**src/rtl/pipelined_adder_decoder_pkg.sv**
```systemverilog
// Shared definitions for the pipelined adder/decoder: operation modes and
// the active-low hex glyph table used by the 7-segment driver.
package adder_pkg;

    typedef enum logic [1:0] {
        MODE_ADD = 2'b00,
        MODE_SUB = 2'b01,
        MODE_SAT = 2'b10,
        MODE_ACC = 2'b11
    } mode_e;

    localparam logic [6:0] SEG_BLANK = 7'h7F;

    // Segment order {g,f,e,d,c,b,a}, a lit segment is driven low.
    localparam logic [6:0] HEX_GLYPH [16] = '{
        7'h40, 7'h79, 7'h24, 7'h30, 7'h19, 7'h12, 7'h02, 7'h78,
        7'h00, 7'h10, 7'h08, 7'h03, 7'h46, 7'h21, 7'h06, 7'h0E
    };

endpackage

```
**src/rtl/pipelined_adder_decoder_hex_to_7seg.sv**
```systemverilog
// Combinational nibble to active-low 7-segment glyph lookup.
module hex_to_7seg
    import adder_pkg::*;
(
    input  logic [3:0] nibble,
    output logic [6:0] seg
);

    assign seg = HEX_GLYPH[nibble];

endmodule

```
**src/rtl/pipelined_adder_decoder.sv**
```systemverilog
// Two-stage add/sub/saturate/accumulate pipeline whose results are shown on a
// time-multiplexed hex 7-segment display (one carry digit above the nibbles).
module pipelined_adder_decoder
    import adder_pkg::*;
#(
    parameter int WIDTH     = 4,
    parameter int NDIG      = WIDTH / 4 + 1,
    parameter int SCAN_BITS = 16
) (
    input  logic             clk,
    input  logic             rst,
    input  logic             in_valid,
    input  logic [1:0]       mode,
    input  logic             acc_clr,
    input  logic [WIDTH-1:0] input1,
    input  logic [WIDTH-1:0] input2,
    output logic             out_valid,
    output logic [WIDTH-1:0] out,
    output logic             carry,
    output logic             ovf,
    output logic [6:0]       seg,
    output logic [NDIG-1:0]  an
);

    localparam int SEL_W = $clog2(NDIG);

    mode_e            mode_p0;
    logic [WIDTH-1:0] acc_base_p0;
    logic [WIDTH:0]   sum_p0;

    logic             vld_p1;
    mode_e            mode_p1;
    logic [WIDTH:0]   r_p1;
    logic [WIDTH-1:0] acc;

    logic [WIDTH:0]   disp;
    logic [SCAN_BITS-1:0] scan;
    logic [SEL_W-1:0] sel;
    logic [3:0]       nib;
    logic             blank;
    logic [NDIG-1:0]  an_next;
    logic [6:0]       glyph;

    assign mode_p0 = mode_e'(mode);

    // A same-cycle clear is applied before the accumulate add.
    assign acc_base_p0 = acc_clr ? '0 : acc;

    always_comb begin
        sum_p0 = {1'b0, input1} + {1'b0, input2};
        case (mode_p0)
            MODE_SUB: sum_p0 = {1'b0, input1} - {1'b0, input2};
            MODE_ACC: sum_p0 = {1'b0, acc_base_p0} + {1'b0, input1};
            default:  sum_p0 = {1'b0, input1} + {1'b0, input2};
        endcase
    end

    // ---- stage 1: operate, update accumulator ----
    always_ff @(posedge clk) begin
        if (rst) begin
            vld_p1  <= 1'b0;
            mode_p1 <= MODE_ADD;
            r_p1    <= '0;
            acc     <= '0;
        end else begin
            vld_p1 <= in_valid;
            if (in_valid) begin
                mode_p1 <= mode_p0;
                r_p1    <= sum_p0;
            end
            if (in_valid && mode_p0 == MODE_ACC) begin
                acc <= sum_p0[WIDTH-1:0];
            end else if (acc_clr) begin
                acc <= '0;
            end
        end
    end

    // ---- stage 2: result formatting, saturation ----
    always_ff @(posedge clk) begin
        if (rst) begin
            out_valid <= 1'b0;
            out       <= '0;
            carry     <= 1'b0;
            ovf       <= 1'b0;
        end else begin
            out_valid <= vld_p1;
            if (vld_p1) begin
                if (mode_p1 == MODE_SAT && r_p1[WIDTH]) begin
                    out   <= '1;
                    carry <= 1'b1;
                    ovf   <= 1'b1;
                end else begin
                    out   <= r_p1[WIDTH-1:0];
                    carry <= r_p1[WIDTH];
                    ovf   <= 1'b0;
                end
            end
        end
    end

    // ---- display: result latch, scan counter, registered digit drive ----
    assign sel   = scan[SCAN_BITS-1 -: SEL_W];
    assign blank = (32'(sel) >= NDIG);

    always_comb begin
        nib = {3'b000, disp[WIDTH]};
        for (int i = 0; i < NDIG - 1; i++) begin
            if (sel == SEL_W'(i)) nib = disp[4*i +: 4];
        end
        an_next = blank ? '1 : ~(NDIG'(1) << sel);
    end

    hex_to_7seg u_hex_to_7seg (
        .nibble (nib),
        .seg    (glyph)
    );

    always_ff @(posedge clk) begin
        if (rst) begin
            disp <= '0;
            scan <= '0;
            seg  <= SEG_BLANK;
            an   <= '1;
        end else begin
            if (out_valid) disp <= {carry, out};
            scan <= scan + 1'b1;
            seg  <= blank ? SEG_BLANK : glyph;
            an   <= an_next;
        end
    end

endmodule

```
**config.mk**
```make
export PLATFORM = asap7
export DESIGN_NAME = pipelined_adder_decoder
export DESIGN_NICKNAME = d
export VERILOG_FILES = /design/src/rtl/pipelined_adder_decoder_pkg.sv /design/src/rtl/pipelined_adder_decoder_hex_to_7seg.sv /design/src/rtl/pipelined_adder_decoder.sv
export SDC_FILE = /design/constraint.sdc
export NUM_CORES = 1
export LEC_CHECK = 0
export BUFFER_PORTS_ARGS = -buffer_cell BUFx2_ASAP7_75t_R
export CORE_MARGIN = 0.75
export CORE_UTILIZATION = 35
export CORNER = WC
export CTS_CLUSTER_DIAMETER = 30
export DETAILED_ROUTE_END_ITERATION = 12
export GPL_ROUTABILITY_DRIVEN = 0
export PLACE_DENSITY = 0.66
export SYNTH_ARGS = -nofsm -noshare
export SYNTH_HDL_FRONTEND = slang
export SYNTH_SLANG_ARGS = --single-unit
```
**constraint.sdc**
```tcl
# times in ps, capacitances in fF
create_clock -name clk -period 710 [get_ports clk]
set_input_delay 142 -clock clk [delete_from_list [all_inputs] [get_ports clk]]
set_output_delay 142 -clock clk [all_outputs]
set_load 1 [all_outputs]
```
==> results of run 1 <==
## cells in the final DEF, fill, tap and decap left out, types with 10 or more instances in the layout
cell type	count
BUFx2	36
AND2x2	16
OA211x2	14
DFFHQNx1	49
OR3x1	13
INVx1	31
NAND2x1	25
OA21x2	10
AO21x1	14
AND3x1	19
## critical path, stage by stage
cell,delay [ps]
BUFx2,44
AND2x2,49
AND2x2,36
OA21x2,40
MAJx2,46
MAJx2,46
FAx1,87
NAND2x1,28
OA211x2,41
## kinds of logic (layout without fill, tap and decap cells)
kind of cell | after synthesis | after routing
DFF | 49 | 49
xor gates and xnor gates | 13 | 13
AOI/OAI and AO/OA | 55 | 55
adders and majority gates | 5 | 5
buffers and inverters | 56 | 70
and+or+nand+nor | 101 | 101
## flip-flops by register name (all words and copies together), names as in the netlist
name	count
acc	4
an	2
carry	1
disp	5
mode_p1	2
out	4
out_valid	1
ovf	1
r_p1	5
scan	16
seg	7
vld_p1	1
## cell type report
type,instances,area (um2)
Clock buffer,8,0.846
Fill cell,506,61.3
Inverter,32,1.41
Multi-Input combinational cell,174,18.2
Sequential cell,49,14.3
Tap cell,74,2.16
Timing Repair Buffer,30,2.19
## power breakdown
part / total [W] / leakage [nW] / internal [W] / switching (W)
clock network: 0.0000354 / 14.1 / 0.0000160 / 0.0000193
registers: 0.0000706 / 135 / 0.0000677 / 0.00000279
logic: 0.0000211 / 302 / 0.0000115 / 0.00000929
## routing by layer
metal  GRT usage (%)  vias to the layer above
M1                 -                      941
M7                 0                        -
M2              11.1                     1169
M5              1.90                        0
M3              9.75                       82
M4              1.54                       13
M6                 0                        0
## path summary, 6_finish.rpt
path	startpoint	end	slack (ps)	cells past startpoint
max	mode[0]	r_p1[3]$_SDFFE_PP0P_	210	9
min	r_p1[2]$_SDFFE_PP0P_	out[2]$_SDFFE_PP0P_	90	2
max reg2reg	scan[0]$_SDFF_PP0_	scan[15]$_SDFF_PP0_	232	5
min reg2reg	r_p1[2]$_SDFFE_PP0P_	out[2]$_SDFFE_PP0P_	90	2
## through the flow
step           setup WS (ps)  total power [W]  utilization [%]  instances
2_1_floorplan            138        0.0000911                -        279
3_3_place_gp             125        0.0000943             38.1        359
3_5_place_dp             120        0.0000945             38.1        359
4_1_cts                  212         0.000128             39.0        367
5_1_grt                  199         0.000131             39.0        367
6_report                 210         0.000127             39.0        367
==> flow_summary.toml, run 1 <==
[sta]
setup_violations = 0
fin_hold_ws_ps = 89.7
timing.setup.tns_ps = 0
finalCritPeriodShare_pct = 70.4
min_period_ps = 500
slew_violations = 0
hold_viol = 0
worst_pin_slew_ps = 157
relSlewSlack_pct = 50.9
fmax_mhz = 2000
rsz0062_at_grt = "false"
finClkSkew_ps = 8.11

[finish]
diodes = 0
nets = 308
area_growth_pct = 9.65
final_cell_area_um2 = 39.1
drive_gt1_share_pct = 35.8

[drt]
wl_m2_um = 224
top_layer = "M5"
drt.antenna.violating_nets = 0
drtIter0Drc = 38
routed_wl_um = 519
avgRoutedWirePerCell_um = 1.41
firstDrtPassIters = 2
num_vias = 2205
wl_m3_um = 249
drc = 0
via_per_inst = 6.01
dr_wl_m4_um = 31

[floorplan]
die_w_um = 11.6
core_area_um2 = 100
start_util_pct = 35.5
io_pins = 30
dieArea_um2 = 134
die-height_um = 11.6
fp-row-count = 37

[synthesis]
yosysSeqAreaShare_pct = 40.1
synth.avg_cell_area_um2 = 0.128
netlist.area_leader.share_pct = 40.1
synth_xor_area_share_pct = 5.89
ys_top_cells_by_area = "DFFHQNx1 40%, NAND2x1 6.1%, BUFx2 4.9%"
synth_compound_area_share_pct = 16.8
synth_comb_area_leader = "simple AND/OR/NAND/NOR gates"
syn_area_um2 = 35.6
ys.flop_type = "DFFHQNx1"
yosysTopAreaCell = "DFFHQNx1"
ys_ff_latch = 49
ys_types = 30
yosysWarnings = 1
synthArstFlopShare_pct = 0
yosys-top-cells-count = "49 x DFFHQNx1, 31 x INVx1, 25 x NAND2x1"
synth_nets = 295
synthSimpleGateAreaFrac_pct = 26.1
synthAdderAreaFrac_pct = 2.25
syn_inst = 279
synth.most_common_cell = "DFFHQNx1"

[grt]
grt_pass1_wl_um = 892
grt_usage_pct = 4.96
grt_pass1_vias = 2114
grt_overflow = 0
grt_max_degree = 26

[worst_setup_path]
critPathRequiredTime_ps = 770
crit_type = "in2reg"
worst_setup_path_start_kind = "input pin"
path_max_fanout = 11
arrival_ps = 560
cp-end-kind = "flip-flop"

[clock_tree]
insertion_delay_ps = 84
clk_pin_slew_ps = 67
cts_resized = 0
cts_tree = "done"
post-cts-setup-buffer-count = 0
cts-htree-levels = 2
root_buffer = "BUFx2"
postCtsHoldBufs = 0
numCtsBuffers = 5
clk_path_buf_depth = 2
clock_sinks = 49

[placement]
place_area_um2 = 38.2
dp_hpwl_um = 390
io_buffers = 29

[pwr]
power_per_cell_area_mw_per_mm2 = 3250
vdd_drop_max_mv = 0.985
p_leak_nw = 452

[run_status]
status = "complete, no violations"

[flow_run]
drv_cap = 0

[hold_path]
hp-class = "reg2reg"
Note: power is estimated with default switching activity, not from simulation.
==> inputs of run 2 (changes only) <==
ABC_AREA = 1   (was not set)
PLACE_DENSITY = 0.68   (was 0.66)
clock period = 430 ps   (was 710 ps; I/O delays follow)
==> run 2 against run 1 <==
Against the previous run:
- sequential share of layout area decreased by 4.5 points
- sequential cell count unchanged
- worst hold slack got worse by 60 ps
- final cell count increased by 19%
- final area increased by 14%
- die area increased by 5.1%
- synthesized cell count increased by 8.2%
- total power increased by 68%
- critical path depth increased by 2
- clock-buffer cell count unchanged
- the run now ends with negative setup slack unresolved
==> flow_summary.toml, run 2 <==
[run_status]
status = "finished, violations left"
failed_checks = "negative setup slack"

[synthesis]
ys_ff_latch = 49
ys.flop_type = "DFFHQNx1"
synth.avg_cell_area_um2 = 0.125
yosysWarnings = 1
ys_types = 33
netlist.area_leader.share_pct = 37.9
yosysSeqAreaShare_pct = 37.9
syn_inst = 302
yosysTopAreaCell = "DFFHQNx1"
yosys-top-cells-count = "51 x INVx1, 49 x DFFHQNx1, 26 x NOR2x1"
synth.most_common_cell = "INVx1"
ys_top_cells_by_area = "DFFHQNx1 38%, AOI21x1 6.8%, NOR2x1 6.0%"
synth_nets = 318
syn_area_um2 = 37.7
synthArstFlopShare_pct = 0

[grt]
grt_util_m4_pct = 1.65
grt_usage_pct = 5.24
grt_pass1_wl_um = 981
grt_pass1_vias = 2385
grt_max_degree = 23
grt-busiest-layer = "M3"
grt_overflow = 0
use_m2_pct = 11.2
m3_usage_pct = 11.3

[pwr]
power_per_cell_area_mw_per_mm2 = 4780
vdd_drop_max_mv = 2.05
power.total_w = 0.000213
p_leak_nw = 511

[sta]
rsz0062_at_grt = "true"
relSlewSlack_pct = 48.2
fmax_mhz = 2230
finalCritPeriodShare_pct = 104
fin_hold_ws_ps = 29.8
worst_pin_slew_ps = 166
setup_violations = 2
hold_viol = 0
slew_violations = 0
min_period_ps = 448
setup_ws_ps = -18.4
finClkSkew_ps = 8.35
timing.setup.tns_ps = -26.2

[drt]
via_per_inst = 5.50
num_vias = 2402
firstDrtPassIters = 2
avgRoutedWirePerCell_um = 1.28
drt.antenna.violating_nets = 0
routed_wl_um = 561
drtIter0Drc = 18
drc = 0

[clock_tree]
postCtsHoldBufs = 0
clk_path_buf_depth = 2
cts_tree = "done"
clk_pin_slew_ps = 67
cts-htree-levels = 2
root_buffer = "BUFx2"
clock_sinks = 49
numCtsBuffers = 5
insertion_delay_ps = 84

[flow_run]
drv_cap = 0

[worst_setup_path]
worstPathBufferInverterCount = 2
cp-end-kind = "flip-flop"
worst_setup_path_start_kind = "flip-flop"
critPathRequiredTime_ps = 494
cp_slowest_cell = "DFFHQNx1"
path_max_fanout = 3
crit_chain = "NOR2x1 > NAND2x1 > OA21x2 > NOR2x1 > INVx2 > OAI21x1 > AO21x2 > FAx1 > BUFx3 > NAND2x1 > OA211x2"
arrival_ps = 513
crit_family = "compound AO/OA/AOI/OAI gates"
slowest_delay_ps = 93
crit_type = "reg2reg"

[finish]
drive_gt1_share_pct = 36.8
regMostFlops = "scan"
largest_register_ffs = 16
final_util_pct = 41.9
fin_cells = 437
layout_common_cells = "63 x BUFx2, 49 x INVx1, 49 x DFFHQNx1"
area_growth_pct = 18.0
final_common_cell = "BUFx2"
nets = 376
diodes = 0
nFillCells = 532
top_regs = "scan x16, seg x7"

[floorplan]
die_w_um = 11.9
fp-row-count = 38
core_area_um2 = 106
dieArea_um2 = 141
die-height_um = 11.9
io_pins = 30
start_util_pct = 35.5

[placement]
dp.cells = 426
io_buffers = 29
dp_hpwl_um = 458

[hold_path]
hp-class = "in2reg"
-- run 2: cell count changes in the layout (fill, tap and decap cells not counted), sizes merged, moves of 5 or more --
cell / delta
OA211: -11
AND3: -8
NOR2: +24
XNOR2: -6
OR3: -5
AND2: -6
BUF: +32
OA21: +11
OR4: -5
AOI21: +16
INV: +27
-- run 2: routing by layer --
metal / wire length, um / vias to the layer above
M5: 7 / 0
M6: 0 / 0
M2: 232 / 1263
M3: 288 / 62
M4: 33 / 11
M1: - / 1066
M7: 0 / -
-- run 2: area by class of cell --
class                           instances  area [um2]  area share (%)
Multi-Input combinational cell        183        19.8            44.4
Sequential cell                        49        14.3            32.1
Timing Repair Buffer                   62        4.64            10.4
Inverter                               59        2.83            6.35
Tap cell                               76        2.22            4.98
Clock buffer                            8       0.802            1.80
-- run 2: final timing paths --
path / slack [ps] / start / end / cells past startpoint
worst max register to register: -18 / acc[0]$_SDFF_PP0_ / acc[3]$_SDFF_PP0_ / 11
worst max-delay path: -18 / acc[0]$_SDFF_PP0_ / acc[3]$_SDFF_PP0_ / 11
worst min-delay path: 30 / in_valid / r_p1[2]$_SDFFE_PP0P_ / 2
worst min register to register: 78 / scan[12]$_SDFF_PP0_ / scan[12]$_SDFF_PP0_ / 1
-- run 2: kinds of logic (layout without fill, tap and decap cells) --
family                   after synthesis  in the layout  synth area share [%]
AO/OA/AOI/OAI                         79             79                  22.6
XOR/XNOR                               3              3                  1.28
buffers and inverters                 70            129                  10.0
AND/OR/NAND/NOR                       99             99                  27.1
flip-flops                            49             49                  37.9
adder cells (fa/ha/maj)                2              2                  1.08
-- run 2: timing repair --
item / 4_1_cts / 5_1_grt
setup buffers: 1 / 2
pin swaps: 2 / 4
endpoints found under the setup margin: 2 / 4
resized for setup: 0 / 0
-- run 2: metrics by stage --
stage | setup slack, ps | area [um2]
finish | -18.4 | 44.5
global route | -35.6 | 44.5
CTS | -26.2 | 44.4
detailed placement | -71.7 | 43.5
global placement | -59.9 | 43.5
floorplan | -49.0 | 38.1
-- run 2: report_power, final --
part           total (W)  leakage, nW  switching, W  internal (W)
registers       0.000114          135    0.00000311      0.000111
logic          0.0000425          363     0.0000208     0.0000213
clock network  0.0000561         12.7     0.0000325     0.0000236
==> inputs of run 3 (changes only) <==
BUFFER_PORTS_ARGS = not set   (was -buffer_cell BUFx2_ASAP7_75t_R)
DONT_BUFFER_PORTS = 1   (was not set)
PLACE_DENSITY = 0.65   (was 0.68)
==> run 3 against run 2 <==
Against the previous run:
- the run still ends with negative setup slack unresolved
- sequential share of layout area increased by 2.2 points
- combinational power decreased by 17%
- first-iteration DRC count increased by 120%
- total power decreased by 6.2%
- clock skew increased by 0.72 ps
- critical path depth decreased by 1
- register-to-register slack improved by 7 ps
- clock-buffer cell count decreased by 2
- critical endpoint is now r_p1[3]$_SDFFE_PP0P_
==> flow_summary.toml, run 3 (synthesized netlist as in run 2, its figures left out) <==
[finish]
ff_latch_area_um2 = 14.3
layout_common_cells = "49 x INVx1, 49 x DFFHQNx1, 30 x BUFx2"
area_growth_pct = 10.6
top_regs = "scan x16, seg x7"
drive_gt1_share_pct = 29.8
largest_register_ffs = 16
diodes = 0
nFillCells = 529
final_util_pct = 39.2
multi_input_area_um2 = 19.8
regMostFlops = "scan"
nets = 341

[placement]
io_buffers = 0
dp_hpwl_um = 444

[drt]
drt.antenna.violating_nets = 0
avgRoutedWirePerCell_um = 1.48
firstDrtPassIters = 2
drtIter0Drc = 40
drc = 0
routed_wl_um = 593
num_vias = 2308
via_per_inst = 5.76

[sta]
setup_violations = 2
hold_viol = 0
slew_violations = 0
worst_pin_slew_ps = 152
rsz0062_at_grt = "true"
finalCritPeriodShare_pct = 103
relSlewSlack_pct = 52.6
min_period_ps = 442
setup_ws_ps = -11.7
fin_hold_ws_ps = 6.89
fmax_mhz = 2260
finClkSkew_ps = 9.06

[floorplan]
dieArea_um2 = 141
core_area_um2 = 106
die-height_um = 11.9
fp-row-count = 38
io_pins = 30
start_util_pct = 35.5
die_w_um = 11.9

[worst_setup_path]
slowest_delay_ps = 90
crit_family = "compound AO/OA/AOI/OAI gates"
crit_chain = "NOR2x1 > NAND2x1 > OA21x2 > NOR2x1 > INVx2 > OAI21x1 > AO21x2 > FAx1 > BUFx2 > AOI21x1"
path_max_fanout = 3
arrival_ps = 506
crit_type = "reg2reg"
critPathRequiredTime_ps = 494
worstPathBufferInverterCount = 2
cp-end-kind = "flip-flop"
cp_slowest_cell = "DFFHQNx1"
rr_worst_depth = 10
worst_setup_path_start_kind = "flip-flop"
crit_top_cell = "NOR2x1"
rr_startpoint = "acc[0]$_SDFF_PP0_"
timing.rr.end = "r_p1[3]$_SDFFE_PP0P_"
rrSetupSlack_ps = -12

[clock_tree]
cts_tree = "done"
clk_pin_slew_ps = 63
clock_sinks = 49
cts-htree-levels = 2
clk_path_buf_depth = 2
cts_resized = 0
numCtsBuffers = 5
insertion_delay_ps = 84
root_buffer = "BUFx2"

[hold_path]
holdPathEnd = "r_p1[0]$_SDFFE_PP0P_"
min_path_cells = 2
hold_start = "in_valid"
hp-class = "in2reg"

[pwr]
p_leak_nw = 464
vdd_drop_max_mv = 2.16
power_per_cell_area_mw_per_mm2 = 4790

[flow_run]
drv_cap = 0

[grt]
grt_pass1_vias = 2240
grt_usage_pct = 5.47
grt_max_degree = 19
grt_overflow = 0
grt_pass1_wl_um = 996

[run_status]
failed_checks = "negative setup slack"
status = "finished, violations left"
[run 3: cell type report]
type | instances | area share (%)
Clock buffer | 6 | 1.36
Clock inverter | 1 | 0.175
Inverter | 59 | 6.78
Multi-Input combinational cell | 183 | 47.4
Sequential cell | 49 | 34.2
Tap cell | 76 | 5.31
Timing Repair Buffer | 27 | 4.79
[run 3: power by group]
part           internal [W]  switching [W]  total (W)
Sequential         0.000111     0.00000306   0.000114
Combinational     0.0000172      0.0000179  0.0000354
Clock             0.0000179      0.0000321  0.0000500
[run 3: what timing repair did]
| item | in CTS | in global routing |
|---|---|---|
| hold endpoints to repair | 18 | 2 |
| pin swaps | 7 | 3 |
| hold buffers | 6 | 2 |
| endpoints found under the setup margin | 2 | 4 |
| setup buffers | 0 | 1 |
[run 3: how the worst max path moves through the flow]
| stage | from | to | slack [ps] | cells after the start |
|---|---|---|---|---|
| 2_1_floorplan | mode[1] | acc[3]$_SDFF_PP0_ | -49 | 11 |
| 3_3_place_gp | mode[1] | acc[3]$_SDFF_PP0_ | -17 | 10 |
| 3_5_place_dp | mode[1] | acc[3]$_SDFF_PP0_ | -24 | 10 |
| 4_1_cts | acc[0]$_SDFF_PP0_ | r_p1[3]$_SDFFE_PP0P_ | -16 | 10 |
| 5_1_grt | acc[0]$_SDFF_PP0_ | r_p1[3]$_SDFFE_PP0P_ | -31 | 10 |
| 6_report | acc[0]$_SDFF_PP0_ | r_p1[3]$_SDFFE_PP0P_ | -12 | 10 |
[run 3: worst register-to-register path, stage delays in order, from the launching register on]
cell	delay (ps)
DFFHQNx1	90
NOR2x1	27
NAND2x1	19
OA21x2	36
NOR2x1	18
INVx2	19
OAI21x1	15
AO21x2	44
FAx1	89
BUFx2	50
AOI21x1	16
[run 3: routing by layer]
| metal | vias to the layer above | routed length [um] | track usage (%) |
|---|---|---|---|
| M7 | - | 0 | 0 |
| M6 | 0 | 0 | 0 |
| M5 | 0 | 11 | 1.02 |
| M4 | 13 | 50 | 2.08 |
| M3 | 74 | 304 | 11.7 |
| M2 | 1226 | 227 | 11.7 |
| M1 | 995 | - | - |
[run 3: per-stage QoR]
stage | setup slack (ps) | total power, W | TNS, ps | cell area, um2 | instances
2_1_floorplan | -49.0 | 0.000149 | -49.3 | 38.1 | 302
3_3_place_gp | -17.4 | 0.000152 | -37.2 | 40.4 | 385
3_5_place_dp | -23.5 | 0.000152 | -50.0 | 40.4 | 385
4_1_cts | -15.9 | 0.000201 | -28.3 | 41.5 | 398
5_1_grt | -30.8 | 0.000207 | -60.7 | 41.7 | 401
6_report | -11.7 | 0.000200 | -20.6 | 41.7 | 401
